<file path="config.mk">
export PLATFORM = ihp-sg13g2
export DESIGN_NAME = move_arbiter_flat
export DESIGN_NICKNAME = d
export VERILOG_FILES = /design/src/rtl/move_arbiter_if.sv /design/src/rtl/move_arbiter.sv /design/src/flat_wrapper.sv
export SDC_FILE = /design/constraint.sdc
export NUM_CORES = 1
export LEC_CHECK = 0
export BUFFER_PORTS_ARGS = -buffer_cell sg13g2_buf_2
export CORE_UTILIZATION = 40
export DETAILED_ROUTE_END_ITERATION = 10
export GPL_TIMING_DRIVEN = 0
export PLACE_DENSITY_LB_ADDON = 0.1
export SYNTH_ARGS = -nofsm -noshare
export SYNTH_HDL_FRONTEND = slang
export SYNTH_SLANG_ARGS = --single-unit
</file>
<file path="constraint.sdc">
create_clock -name clk_in -period 2 [get_ports clk_in]
set_input_delay 0.1 -clock clk_in [delete_from_list [all_inputs] [get_ports clk_in]]
set_output_delay 0.1 -clock clk_in [all_outputs]
set_load 0.02 [all_outputs]
</file>
<file path="src/rtl/move_arbiter_if.sv">
`default_nettype none
// +----------------------------------------------------------------------+
// | move_arbiter_if: request, result and FSM-move signals of the arbiter  |
// | Revision: 1.0                                                         |
// +----------------------------------------------------------------------+
interface move_arbiter_if;
  logic       loc_valid;
  logic [7:0] loc_move;
  logic       loc_ready;
  logic       rem_valid;
  logic [7:0] rem_move;
  logic       rem_ready;
  logic [7:0] move;
  logic       move_avail;
  logic       res_valid;
  logic       res_src;
  logic [1:0] res_code;

  modport master (
    input  loc_valid, loc_move, rem_valid, rem_move,
    output loc_ready, rem_ready, move, move_avail, res_valid, res_src, res_code
  );

  modport slave (
    output loc_valid, loc_move, rem_valid, rem_move,
    input  loc_ready, rem_ready, move, move_avail, res_valid, res_src, res_code
  );
endinterface
`default_nettype wire

</file>
<file path="src/rtl/move_arbiter.sv">
`default_nettype none
// +----------------------------------------------------------------------+
// | move_arbiter: shares the game FSM move input between local and remote |
// | requesters, range-checks moves and reports per-source outcomes.       |
// | Revision: 1.0                                                         |
// +----------------------------------------------------------------------+
module move_arbiter #(
  parameter int RESULT_TIMEOUT = 64,
  parameter int BOARD_DIM      = 9
) (
  input  logic       clk_in,
  input  logic       reset,
  input  logic       my_color,
  input  logic       turn,
  input  logic [5:0] fsm_state,
  input  logic       invalid_move,
  input  logic       game_over,
  output logic       busy,
  move_arbiter_if.master bus
);

  localparam int         c_tw   = (RESULT_TIMEOUT > 2) ? $clog2(RESULT_TIMEOUT) : 1;
  localparam logic [c_tw-1:0] c_tmax = c_tw'(RESULT_TIMEOUT - 1);
  localparam logic [4:0] c_dim  = 5'(BOARD_DIM);

  localparam logic [5:0] c_fsm_waiting  = 6'b000001;
  localparam logic [5:0] c_fsm_update   = 6'b000010;
  localparam logic [5:0] c_fsm_pass     = 6'b001000;
  localparam logic [5:0] c_fsm_pwaiting = 6'b010000;
  localparam logic [5:0] c_fsm_over     = 6'b100000;

  localparam logic [1:0] c_res_ok    = 2'b00;
  localparam logic [1:0] c_res_rej   = 2'b01;
  localparam logic [1:0] c_res_range = 2'b10;
  localparam logic [1:0] c_res_tmo   = 2'b11;

  typedef enum logic [2:0] {
    ST_IDLE   = 3'd0,
    ST_ISSUE  = 3'd1,
    ST_AWAIT  = 3'd2,
    ST_SETTLE = 3'd3,
    ST_OVER   = 3'd4
  } state_t;

  state_t          r_state, w_state_next;
  logic [7:0]      r_move;
  logic            r_src;
  logic [c_tw-1:0] r_timer;
  logic            r_res_pend;
  logic [1:0]      r_res_code_p;
  logic            r_res_src_p;

  logic       w_owner_loc, w_waiting, w_accept_st;
  logic       w_loc_ready, w_rem_ready, w_move_avail;
  logic       w_latch, w_latch_src;
  logic [7:0] w_latch_move;
  logic       w_pend_set, w_pend_src;
  logic [1:0] w_pend_code;
  logic       w_aw_res;
  logic [1:0] w_aw_code;

  // Pass (8'hFF) is always legal; anything else needs row and col on the board.
  function automatic logic f_out_of_range(input logic [7:0] m);
    return (m != 8'hFF) &&
           (({1'b0, m[7:4]} >= c_dim) || ({1'b0, m[3:0]} >= c_dim));
  endfunction

  assign w_owner_loc = (turn == my_color);
  assign w_waiting   = (fsm_state == c_fsm_waiting) || (fsm_state == c_fsm_pwaiting);
  assign w_accept_st = (fsm_state == c_fsm_update) || (fsm_state == c_fsm_pass) ||
                       (fsm_state == c_fsm_over);

  always_comb begin
    w_state_next = r_state;
    w_loc_ready  = 1'b0;
    w_rem_ready  = 1'b0;
    w_move_avail = 1'b0;
    w_latch      = 1'b0;
    w_latch_src  = 1'b0;
    w_latch_move = bus.loc_move;
    w_pend_set   = 1'b0;
    w_pend_src   = 1'b0;
    w_pend_code  = c_res_ok;
    w_aw_res     = 1'b0;
    w_aw_code    = c_res_ok;
    case (r_state)
      ST_IDLE: begin
        if (game_over) begin
          w_state_next = ST_OVER;
        end else if (w_owner_loc) begin
          if (w_waiting && bus.loc_valid) begin
            w_loc_ready  = 1'b1;
            w_latch      = 1'b1;
            w_latch_move = bus.loc_move;
            if (f_out_of_range(bus.loc_move)) begin
              w_pend_set  = 1'b1;
              w_pend_code = c_res_range;
            end else begin
              w_state_next = ST_ISSUE;
            end
          end else if (bus.rem_valid && !bus.loc_valid) begin
            // Remote tried to move out of turn: consume and reject it.
            w_rem_ready = 1'b1;
            w_pend_set  = 1'b1;
            w_pend_src  = 1'b1;
            w_pend_code = c_res_rej;
          end
        end else if (w_waiting && bus.rem_valid) begin
          w_rem_ready  = 1'b1;
          w_latch      = 1'b1;
          w_latch_src  = 1'b1;
          w_latch_move = bus.rem_move;
          if (f_out_of_range(bus.rem_move)) begin
            w_pend_set  = 1'b1;
            w_pend_src  = 1'b1;
            w_pend_code = c_res_range;
          end else begin
            w_state_next = ST_ISSUE;
          end
        end
      end
      ST_ISSUE: begin
        w_move_avail = 1'b1;
        w_state_next = game_over ? ST_OVER : ST_AWAIT;
      end
      ST_AWAIT: begin
        if (invalid_move) begin
          w_aw_res     = 1'b1;
          w_aw_code    = c_res_rej;
          w_state_next = game_over ? ST_OVER : ST_IDLE;
        end else if (w_accept_st || game_over) begin
          w_aw_res     = 1'b1;
          w_aw_code    = c_res_ok;
          w_state_next = game_over ? ST_OVER : ST_SETTLE;
        end else if (r_timer == c_tmax) begin
          w_aw_res     = 1'b1;
          w_aw_code    = c_res_tmo;
          w_state_next = ST_IDLE;
        end
      end
      ST_SETTLE: begin
        if (game_over)      w_state_next = ST_OVER;
        else if (w_waiting) w_state_next = ST_IDLE;
      end
      ST_OVER: begin
        w_state_next = ST_OVER;
      end
      default: begin
        w_state_next = ST_IDLE;
      end
    endcase
  end

  always_ff @(posedge clk_in or posedge reset) begin
    if (reset) begin
      r_state      <= ST_IDLE;
      r_move       <= 8'h00;
      r_src        <= 1'b0;
      r_timer      <= '0;
      r_res_pend   <= 1'b0;
      r_res_code_p <= c_res_ok;
      r_res_src_p  <= 1'b0;
    end else begin
      r_state      <= w_state_next;
      r_res_pend   <= w_pend_set;
      r_res_code_p <= w_pend_code;
      r_res_src_p  <= w_pend_src;
      if (w_latch) begin
        r_move <= w_latch_move;
        r_src  <= w_latch_src;
      end
      if (r_state == ST_ISSUE)      r_timer <= '0;
      else if (r_state == ST_AWAIT) r_timer <= r_timer + c_tw'(1);
    end
  end

  // Ready strobes are combinational, so they are masked while reset is held.
  assign bus.loc_ready  = w_loc_ready && !reset;
  assign bus.rem_ready  = w_rem_ready && !reset;
  assign bus.move       = r_move;
  assign bus.move_avail = w_move_avail;
  assign bus.res_valid  = w_aw_res | r_res_pend;
  assign bus.res_code   = w_aw_res ? w_aw_code : r_res_code_p;
  assign bus.res_src    = w_aw_res ? r_src : r_res_src_p;
  assign busy           = (r_state != ST_IDLE);

endmodule
`default_nettype wire

</file>
<file path="src/flat_wrapper.sv">
// flat-port wrapper written by rule: the top's interface ports become plain ports
module move_arbiter_flat 
#(
  parameter int RESULT_TIMEOUT = 64,
  parameter int BOARD_DIM      = 9
)
  (clk_in, reset, my_color, turn, fsm_state, invalid_move, game_over, busy, bus_loc_valid, bus_loc_move, bus_rem_valid, bus_rem_move, bus_loc_ready, bus_rem_ready, bus_move, bus_move_avail, bus_res_valid, bus_res_src, bus_res_code);
  move_arbiter_if bus_i ();
  input  logic clk_in;
  input  logic reset;
  input  logic my_color;
  input  logic turn;
  input  logic [5:0] fsm_state;
  input  logic invalid_move;
  input  logic game_over;
  output logic busy;
  input wire logic [$bits(bus_i.loc_valid)-1:0] bus_loc_valid;
  input wire logic [$bits(bus_i.loc_move)-1:0] bus_loc_move;
  input wire logic [$bits(bus_i.rem_valid)-1:0] bus_rem_valid;
  input wire logic [$bits(bus_i.rem_move)-1:0] bus_rem_move;
  output wire logic [$bits(bus_i.loc_ready)-1:0] bus_loc_ready;
  output wire logic [$bits(bus_i.rem_ready)-1:0] bus_rem_ready;
  output wire logic [$bits(bus_i.move)-1:0] bus_move;
  output wire logic [$bits(bus_i.move_avail)-1:0] bus_move_avail;
  output wire logic [$bits(bus_i.res_valid)-1:0] bus_res_valid;
  output wire logic [$bits(bus_i.res_src)-1:0] bus_res_src;
  output wire logic [$bits(bus_i.res_code)-1:0] bus_res_code;
  assign bus_i.loc_valid = bus_loc_valid;
  assign bus_i.loc_move = bus_loc_move;
  assign bus_i.rem_valid = bus_rem_valid;
  assign bus_i.rem_move = bus_rem_move;
  assign bus_loc_ready = bus_i.loc_ready;
  assign bus_rem_ready = bus_i.rem_ready;
  assign bus_move = bus_i.move;
  assign bus_move_avail = bus_i.move_avail;
  assign bus_res_valid = bus_i.res_valid;
  assign bus_res_src = bus_i.res_src;
  assign bus_res_code = bus_i.res_code;
  move_arbiter #(.RESULT_TIMEOUT(RESULT_TIMEOUT), .BOARD_DIM(BOARD_DIM)) u_core (.clk_in(clk_in), .reset(reset), .my_color(my_color), .turn(turn), .fsm_state(fsm_state), .invalid_move(invalid_move), .game_over(game_over), .busy(busy), .bus(bus_i));
endmodule
</file>
==> run summary, run 1 <==
GRT Resource Usage Total -> 6.016%
Final setup viols -> 0
Max Root-Sink Buffers -> 2
Post-synth net total -> 180
Cell Area, Synth -> 2459 µm²
Inst Count DP -> 201
Cell count after synthesis -> 150
Final WS setup -> 0.4987 ns
TritonCTS Buffers -> 5
Routed vias -> 1,276
Unique cell type count in the Yosys netlist -> 29
Setup crit start kind -> register
Die X -> 113.4 µm
Syn_area_per_cell -> 16.39 µm²
Postcts setup bufs -> 0
Area delta synth->final -> 21.77%
Largest net degree at the start of global routing -> 9
Remaining DRCs -> 0
Wire length per cell -> 25.55 µm
Die H -> 113.4 µm
# Taps -> 0
Slew Limit Fails -> 0
Area of the core -> 5879 µm²
Critical path type -> register to output pin
Initial Util -> 41.82%
Port Buffer Count -> 45
Dpl hpwl -> 4352 µm
Footprint of the multi-input gates -> 1297 µm²
# rows -> 20
Nets -> 238
Worst R2R Setup Slack -> 0.72 ns
Dpl cell area -> 2910 µm²
P_leak -> 195.6 nW
Clk pwr share -> 17.0%
Largest area contributor in the netlist -> dfrbpq_1
Slew headroom -> 89.02%
DR iter-0 viols -> 77
Storage element area -> 1078 µm²
Clock Latency Late Sink -> 0.19 ns
Filler cells -> 350
Avg Vias per Cell -> 6.135
CP max FO -> 8
Final hold slack -> 0.1157 ns
Drt pass-1 iters -> 4
RR Startpoint -> u_core.r_state[2]
Max Cap Violations -> 0
Gpl congestion -> 0.4941
Final Power -> 1.139 mW
Hold Path Class -> input port to register
CP endpoint -> bus_rem_ready
PostCTS Resize Cnt -> 0
Final WL -> 5314 µm
F_max -> 666.1 MHz
Grt total ovfl -> 0
P_int -> 879.5 µW
Pre-CTS WS -> 0.7007 ns
Final instance area -> 2994 µm²
Share of the yosys chip area belonging to registers -> 43.84%
Synth area leaders -> dfrbpq_1 (44%), mux2_1 (13%), o21ai_1 (5.9%), a21oi_1 (3.7%), nor2_1 (3.2%)
Final Hold Viols -> 0
Fin util -> 50.93%
First-pass GRT wire length -> 8380 µm
Hold_buf cts -> 0
Routed Antenna Nets -> 0
CTS clk-pin slew, worst paths -> 0.05 ns
CTS tree -> done
Worst R2R Path Depth -> 6
Comb power frac -> 18.7%
CP required -> 1.90 ns
NetSw -> 259.2 µW
R2r endpoint -> u_core.bus.move[7]
CP arrival -> 1.40 ns
Initial antenna violation count -> 0
Vias in the first global route -> 1,348
Synthesis Warnings -> 1
Number of diodes -> 0
Final period utilization -> 75.06%
Htree depth -> 2
Worst clock skew -> 0.004703 ns
Worst setup startpoint -> u_core.r_state[2]
Layout Cells excl Fill -> 208
I/O pin total -> 46
Flops & latches, synth -> 22
Peak VDD IR -> 2727 µV
PD cells -> 380.4 nW/µm²
CTS Sinks -> 22
Layout cell share with drive strength beyond 1 -> 27.88%
Register share of total power -> 64.2%
Die ar. -> 12,860 µm²
RSZ-0062 raised after global routing -> false
Crit end category -> output pin
Worst Tran Pin Value -> 0.2753 ns
Root buf cell -> buf_4
Switch share -> 22.76%
Min cycle time layout -> 1.501 ns
Status -> finished clean
Post-Route Setup TNS -> 0 ns
Max-fanout violation count -> 0
Top-area cell type share of the netlist area -> 43.84%
## power groups by stage
stage | clock network (mW) | registers (mW) | logic [mW]
finish | 0.194 | 0.731 | 0.214
global route | 0.220 | 0.739 | 0.238
CTS | 0.202 | 0.730 | 0.215
detailed placement | 0 | 0.739 | 0.214
global placement | 0 | 0.736 | 0.205
floorplan | 0 | 0.740 | 0.119
## routing by layer
layer	vias up	GRT usage, %	routed length (µm)
Metal5	-	0	0
Metal2	586	16.04	3089
Metal3	17	8.885	2162
Metal1	673	-	-
Metal4	0	0	63
## critical path, stage by stage (launching register included)
cell and delay, ns:
dfrbpq_1 0.24, nor3_2 0.12, and2_2 0.16, and4_1 0.22, inv_2 0.06, buf_1 0.19, a21oi_1 0.11, buf_2 0.11
## registers in the layout, indices dropped and copies added (netlist names)
signal               flops
u_core.r_src             1
u_core.r_res_code_p      2
u_core.r_res_src_p       1
u_core.bus.move          8
u_core.r_res_pend        1
u_core.r_state           3
u_core.r_timer           6
## final cells by class
class | count | area share [%]
clock inverters | 2 | 0.3636
flip-flops and latches | 22 | 36.00
clock buffers | 5 | 2.424
multi-input cells | 115 | 43.33
plain buffers | 2 | 0.7273
inverters | 11 | 2.061
repair buffers | 51 | 15.09
## cells in the mapped netlist
| library cell | number |
|---|---|
| a21o_1 | 1 |
| a21oi_1 | 10 |
| nor4_1 | 2 |
| inv_2 | 1 |
| nor4_2 | 1 |
| nor2b_1 | 1 |
| a221oi_1 | 1 |
| or2_2 | 2 |
| or3_1 | 5 |
| nand4_1 | 5 |
| and3_1 | 3 |
| nor3_1 | 2 |
| buf_4 | 1 |
| nand2_1 | 9 |
| a22oi_1 | 3 |
| inv_1 | 10 |
| xnor2_1 | 1 |
| and2_2 | 2 |
| and4_1 | 3 |
| buf_1 | 1 |
| xor2_1 | 4 |
| nor3_2 | 1 |
| mux2_1 | 18 |
| nor2_1 | 11 |
| and2_1 | 2 |
| or2_1 | 4 |
| nand3_1 | 8 |
| o21ai_1 | 16 |
| dfrbpq_1 | 22 |
## cells by family (layout without fill, tap and decap cells)
kind of cell,count (synthesis),in the layout,share of synthesized area [%]
muxes,18,18,13.28
buffers and inverters,13,71,3.395
DFF,22,22,43.84
AOI/OAI and AO/OA,31,31,12.03
and+or+nand+nor,61,61,24.50
xor gates and xnor gates,5,5,2.952
## layout by cell type, fill, tap and decap left out, types with 3 or more instances in the layout
master / n
a22oi_1: 3
and3_1: 3
dfrbpq_1: 22
buf_1: 7
xor2_1: 4
o21ai_1: 16
nand3_1: 8
nand2_1: 9
or3_1: 5
mux2_1: 18
or2_1: 4
buf_2: 45
inv_1: 12
and4_1: 3
nor2_1: 11
a21oi_1: 10
buf_4: 6
nand4_1: 5
## worst min path at each step
stage                     cells after the start                endpoint               from
after floorplan                               2  u_core.r_res_code_p[0]      bus_rem_valid
after global placement                        1       u_core.r_timer[5]  u_core.r_timer[5]
after detailed placement                      1       u_core.r_timer[5]  u_core.r_timer[5]
after CTS                                     2      u_core.bus.move[0]    bus_rem_move[0]
after global routing                          2      u_core.bus.move[5]    bus_rem_move[5]
final                                         2      u_core.bus.move[0]    bus_rem_move[0]
No activity file was read; power rests on OpenSTA's default activity.
==> run 2, diff against run 1 <==
Settings changed: ABC_AREA from default to 1.
Clock period 2 ns to 1.3 ns, I/O delays scaled along.
==> run summary, run 2 <==
Multiplexer area fraction after synthesis -> 0% (-13 points)
Final period utilization -> 96.26%
# rows -> 21 (+5.0%)
Simple-Gate Fraction of Synth Area -> 33.85% (+9.3 points)
Final Hold Viols -> 0 (unchanged)
DR iter-0 viols -> 47 (-39%)
Max Root-Sink Buffers -> 2 (unchanged)
Die H -> 117.1 µm (+3.3%)
Initial antenna violation count -> 0 (unchanged)
Die ar. -> 13,710 µm² (+6.6%)
CP arrival -> 1.19 ns (-0.21 ns)
Status -> finished clean
DRT Metal2 WL -> 2918 µm (-5.5%)
Remaining DRCs -> 0 (unchanged)
Storage element area -> 1087 µm² (+0.84%)
Largest area contributor in the netlist -> dfrbpq_1
Cell Area, Synth -> 2696 µm² (+9.7%)
Final WL -> 5537 µm (+4.2%)
Syn_area_per_cell -> 13.09 µm² (-20%)
Post-synth net total -> 236 (+31%)
Wire length on Metal4 -> 36 µm (-43%)
Number of diodes -> 0 (unchanged)
Final Power -> 2.011 mW (+77%)
Min cycle time layout -> 1.251 ns
Worst clock skew -> 0.003461 ns (-0.001242 ns)
Xor and xnor fraction of the mapped netlist area -> 0.5384% (-2.4 points)
Die X -> 117.1 µm (+3.3%)
Hold_buf cts -> 0 (unchanged)
I/O pin total -> 46 (unchanged)
Drt pass-1 iters -> 4 (unchanged)
Synth cell count leaders -> nand2_1 (37), inv_1 (36), nor2_1 (27)
Htree depth -> 2 (unchanged)
Routed vias -> 1,483 (+16%)
Footprint of the multi-input gates -> 1317 µm² (+1.5%)
RSZ-0062 raised after global routing -> true
Largest register FFs -> 8 (unchanged)
Top FF cell, synth -> dfrbpq_1
Setup crit start kind -> register
Wire length per cell -> 18.83 µm (-26%)
CTS clk-pin slew, worst paths -> 0.04 ns (about the same)
Layout cell share with drive strength beyond 1 -> 32.65% (+4.8 points)
Peak VDD IR -> 2311 µV (-15%)
Cell count after synthesis -> 206 (+37%)
Gpl congestion -> 0.5263 (+6.5%)
Max Cap Violations -> 0 (unchanged)
Clock Latency Late Sink -> 0.19 ns (about the same)
P_leak -> 200.0 nW (+2.3%)
Vias in the first global route -> 1,593 (+18%)
Largest family of logic cells by synthesized area -> simple AND/OR/NAND/NOR gates
TritonCTS Buffers -> 5 (unchanged)
Commonest cells after routing, fill and taps aside -> buf_2 (45), nand2_1 (36), inv_1 (36)
CP max FO -> 4 (-4)
Port Buffer Count -> 45 (unchanged)
Area of the core -> 6477 µm² (+10%)
Fin util -> 54.90% (+4.0 points)
Largest net degree at the start of global routing -> 9 (unchanged)
# Taps -> 0 (unchanged)
Critical path type -> register to output pin
Hold Path Class -> input port to register
Area delta synth->final -> 31.90%
Final setup viols -> 0 (unchanged)
Flops & latches, synth -> 22 (unchanged)
Synth area leaders -> dfrbpq_1 (40%), nand2_1 (10%), a21oi_2 (8.6%), inv_1 (7.3%), nor2_1 (7.3%)
Share of the yosys chip area belonging to registers -> 39.97% (-3.9 points)
Nets -> 324 (+36%)
Most common cell in the netlist -> nand2_1
CTS Sinks -> 22 (unchanged)
Dpl hpwl -> 4284 µm (-1.6%)
Filler cells -> 398 (+14%)
PD cells -> 565.5 nW/µm² (+49%)
Metal3 routed WL -> 2582 µm (+19%)
Commonest non-fill, non-tap cell in the layout -> buf_2
Worst Tran Pin Value -> 0.2228 ns (-0.05257 ns)
Routed Antenna Nets -> 0 (unchanged)
Root buf cell -> buf_4
Max-fanout violation count -> 0 (unchanged)
Slew headroom -> 91.12% (+2.1 points)
F_max -> 799.1 MHz
Slew Limit Fails -> 0 (unchanged)
Top-area cell type share of the netlist area -> 39.97% (-3.9 points)
First-pass GRT wire length -> 8582 µm (+2.4%)
GRT Resource Usage Total -> 5.575% (-0.44 points)
Initial Util -> 41.62% (-0.20 points)
Crit end category -> output pin
Grt total ovfl -> 0 (unchanged)
Synthesis Warnings -> 1 (unchanged)
Area fraction in compound gates after synthesis -> 14.00% (+2.0 points)
CP required -> 1.24 ns (-0.66 ns)
Avg Vias per Cell -> 5.044 (-18%)
CTS tree -> done
Unique cell type count in the Yosys netlist -> 22 (-24%)
[run 2: cell count changes in the layout (fill, tap and decap cells not counted), moves of 15 or more]
cell and delta:
nand2_1 +27, buf_1 +25, inv_1 +24, mux2_1 -18, a21oi_2 +17, nor2_1 +15
[run 2: cells by family (layout without fill, tap and decap cells)]
logic type             count (synthesis)  count (layout)
AO/OA/AOI/OAI                         32              32
XOR/XNOR                               1               1
flip-flops                            22              22
AND/OR/NAND/NOR                      109             109
buffers and inverters                 42             130
[run 2: cell type report]
cell class	instances	share of cell area, %
inverter	39	6.429
sequential	22	30.56
buffer	2	1.327
clock inverter	2	0.3061
timing repair buffer	82	22.30
multi-input combinational	142	37.04
clock buffer	5	2.041
[run 2: worst paths after layout]
path,start,to,slack (ns),cells after the start
worst max-delay path,u_core.r_state[0],busy,0.05,11
worst min-delay path,bus_loc_move[0],u_core.bus.move[0],0.07,3
worst max register to register,u_core.r_state[0],u_core.bus.move[3],0.09,10
worst min register to register,u_core.bus.move[0],u_core.bus.move[0],0.31,2
max in group asynchronous,reset,u_core.r_timer[0],0.58,5
min in group asynchronous,reset,u_core.r_timer[4],0.24,3
[run 2: what timing repair did]
| action | 4_1_cts | 5_1_grt |
|---|---|---|
| resized for setup | 13 | 11 |
| endpoints found under the setup margin | 12 | 12 |
| cloned | 0 | 0 |
| setup buffers | 4 | 26 |
| pin swaps | 3 | 11 |
[run 2: stage by stage]
step	setup WS (ns)	cell area [µm²]	setup TNS, ns	std cells	hold slack, ns
CTS	-0.005181	3320	-0.005181	269	0.01783
finish	0.04859	3556	0	294	0.07435
floorplan	0.1643	2696	0	206	0.1331
detailed placement	-0.2459	3155	-1.903	258	0.2222
global route	-0.06654	3556	-0.1826	294	0.07546
global placement	0.1250	3104	0	251	0.2234
[run 2: metal layers]
| layer | share of wire, % | track usage (%) | vias up |
|---|---|---|---|
| Metal5 | 0 | 0 | - |
| Metal4 | 0.65 | 0 | 0 |
| Metal3 | 47 | 9.845 | 10 |
| Metal2 | 53 | 12.79 | 632 |
| Metal1 | - | - | 841 |
[run 2: critical path, stage by stage, from the launching register on]
cell,delay (ns)
dfrbpq_2,0.19
inv_4,0.03
nand3_1,0.13
buf_1,0.10
buf_1,0.06
buf_1,0.06
buf_1,0.06
buf_1,0.07
buf_1,0.06
buf_1,0.06
buf_1,0.08
buf_2,0.10
[run 2: report_power, final]
group | internal, mW | total, mW | switching (mW)
clock network | 0.146 | 0.301 | 0.154
registers | 1.12 | 1.16 | 0.0494
logic | 0.252 | 0.546 | 0.293
total | 1.51 | 2.01 | 0.497
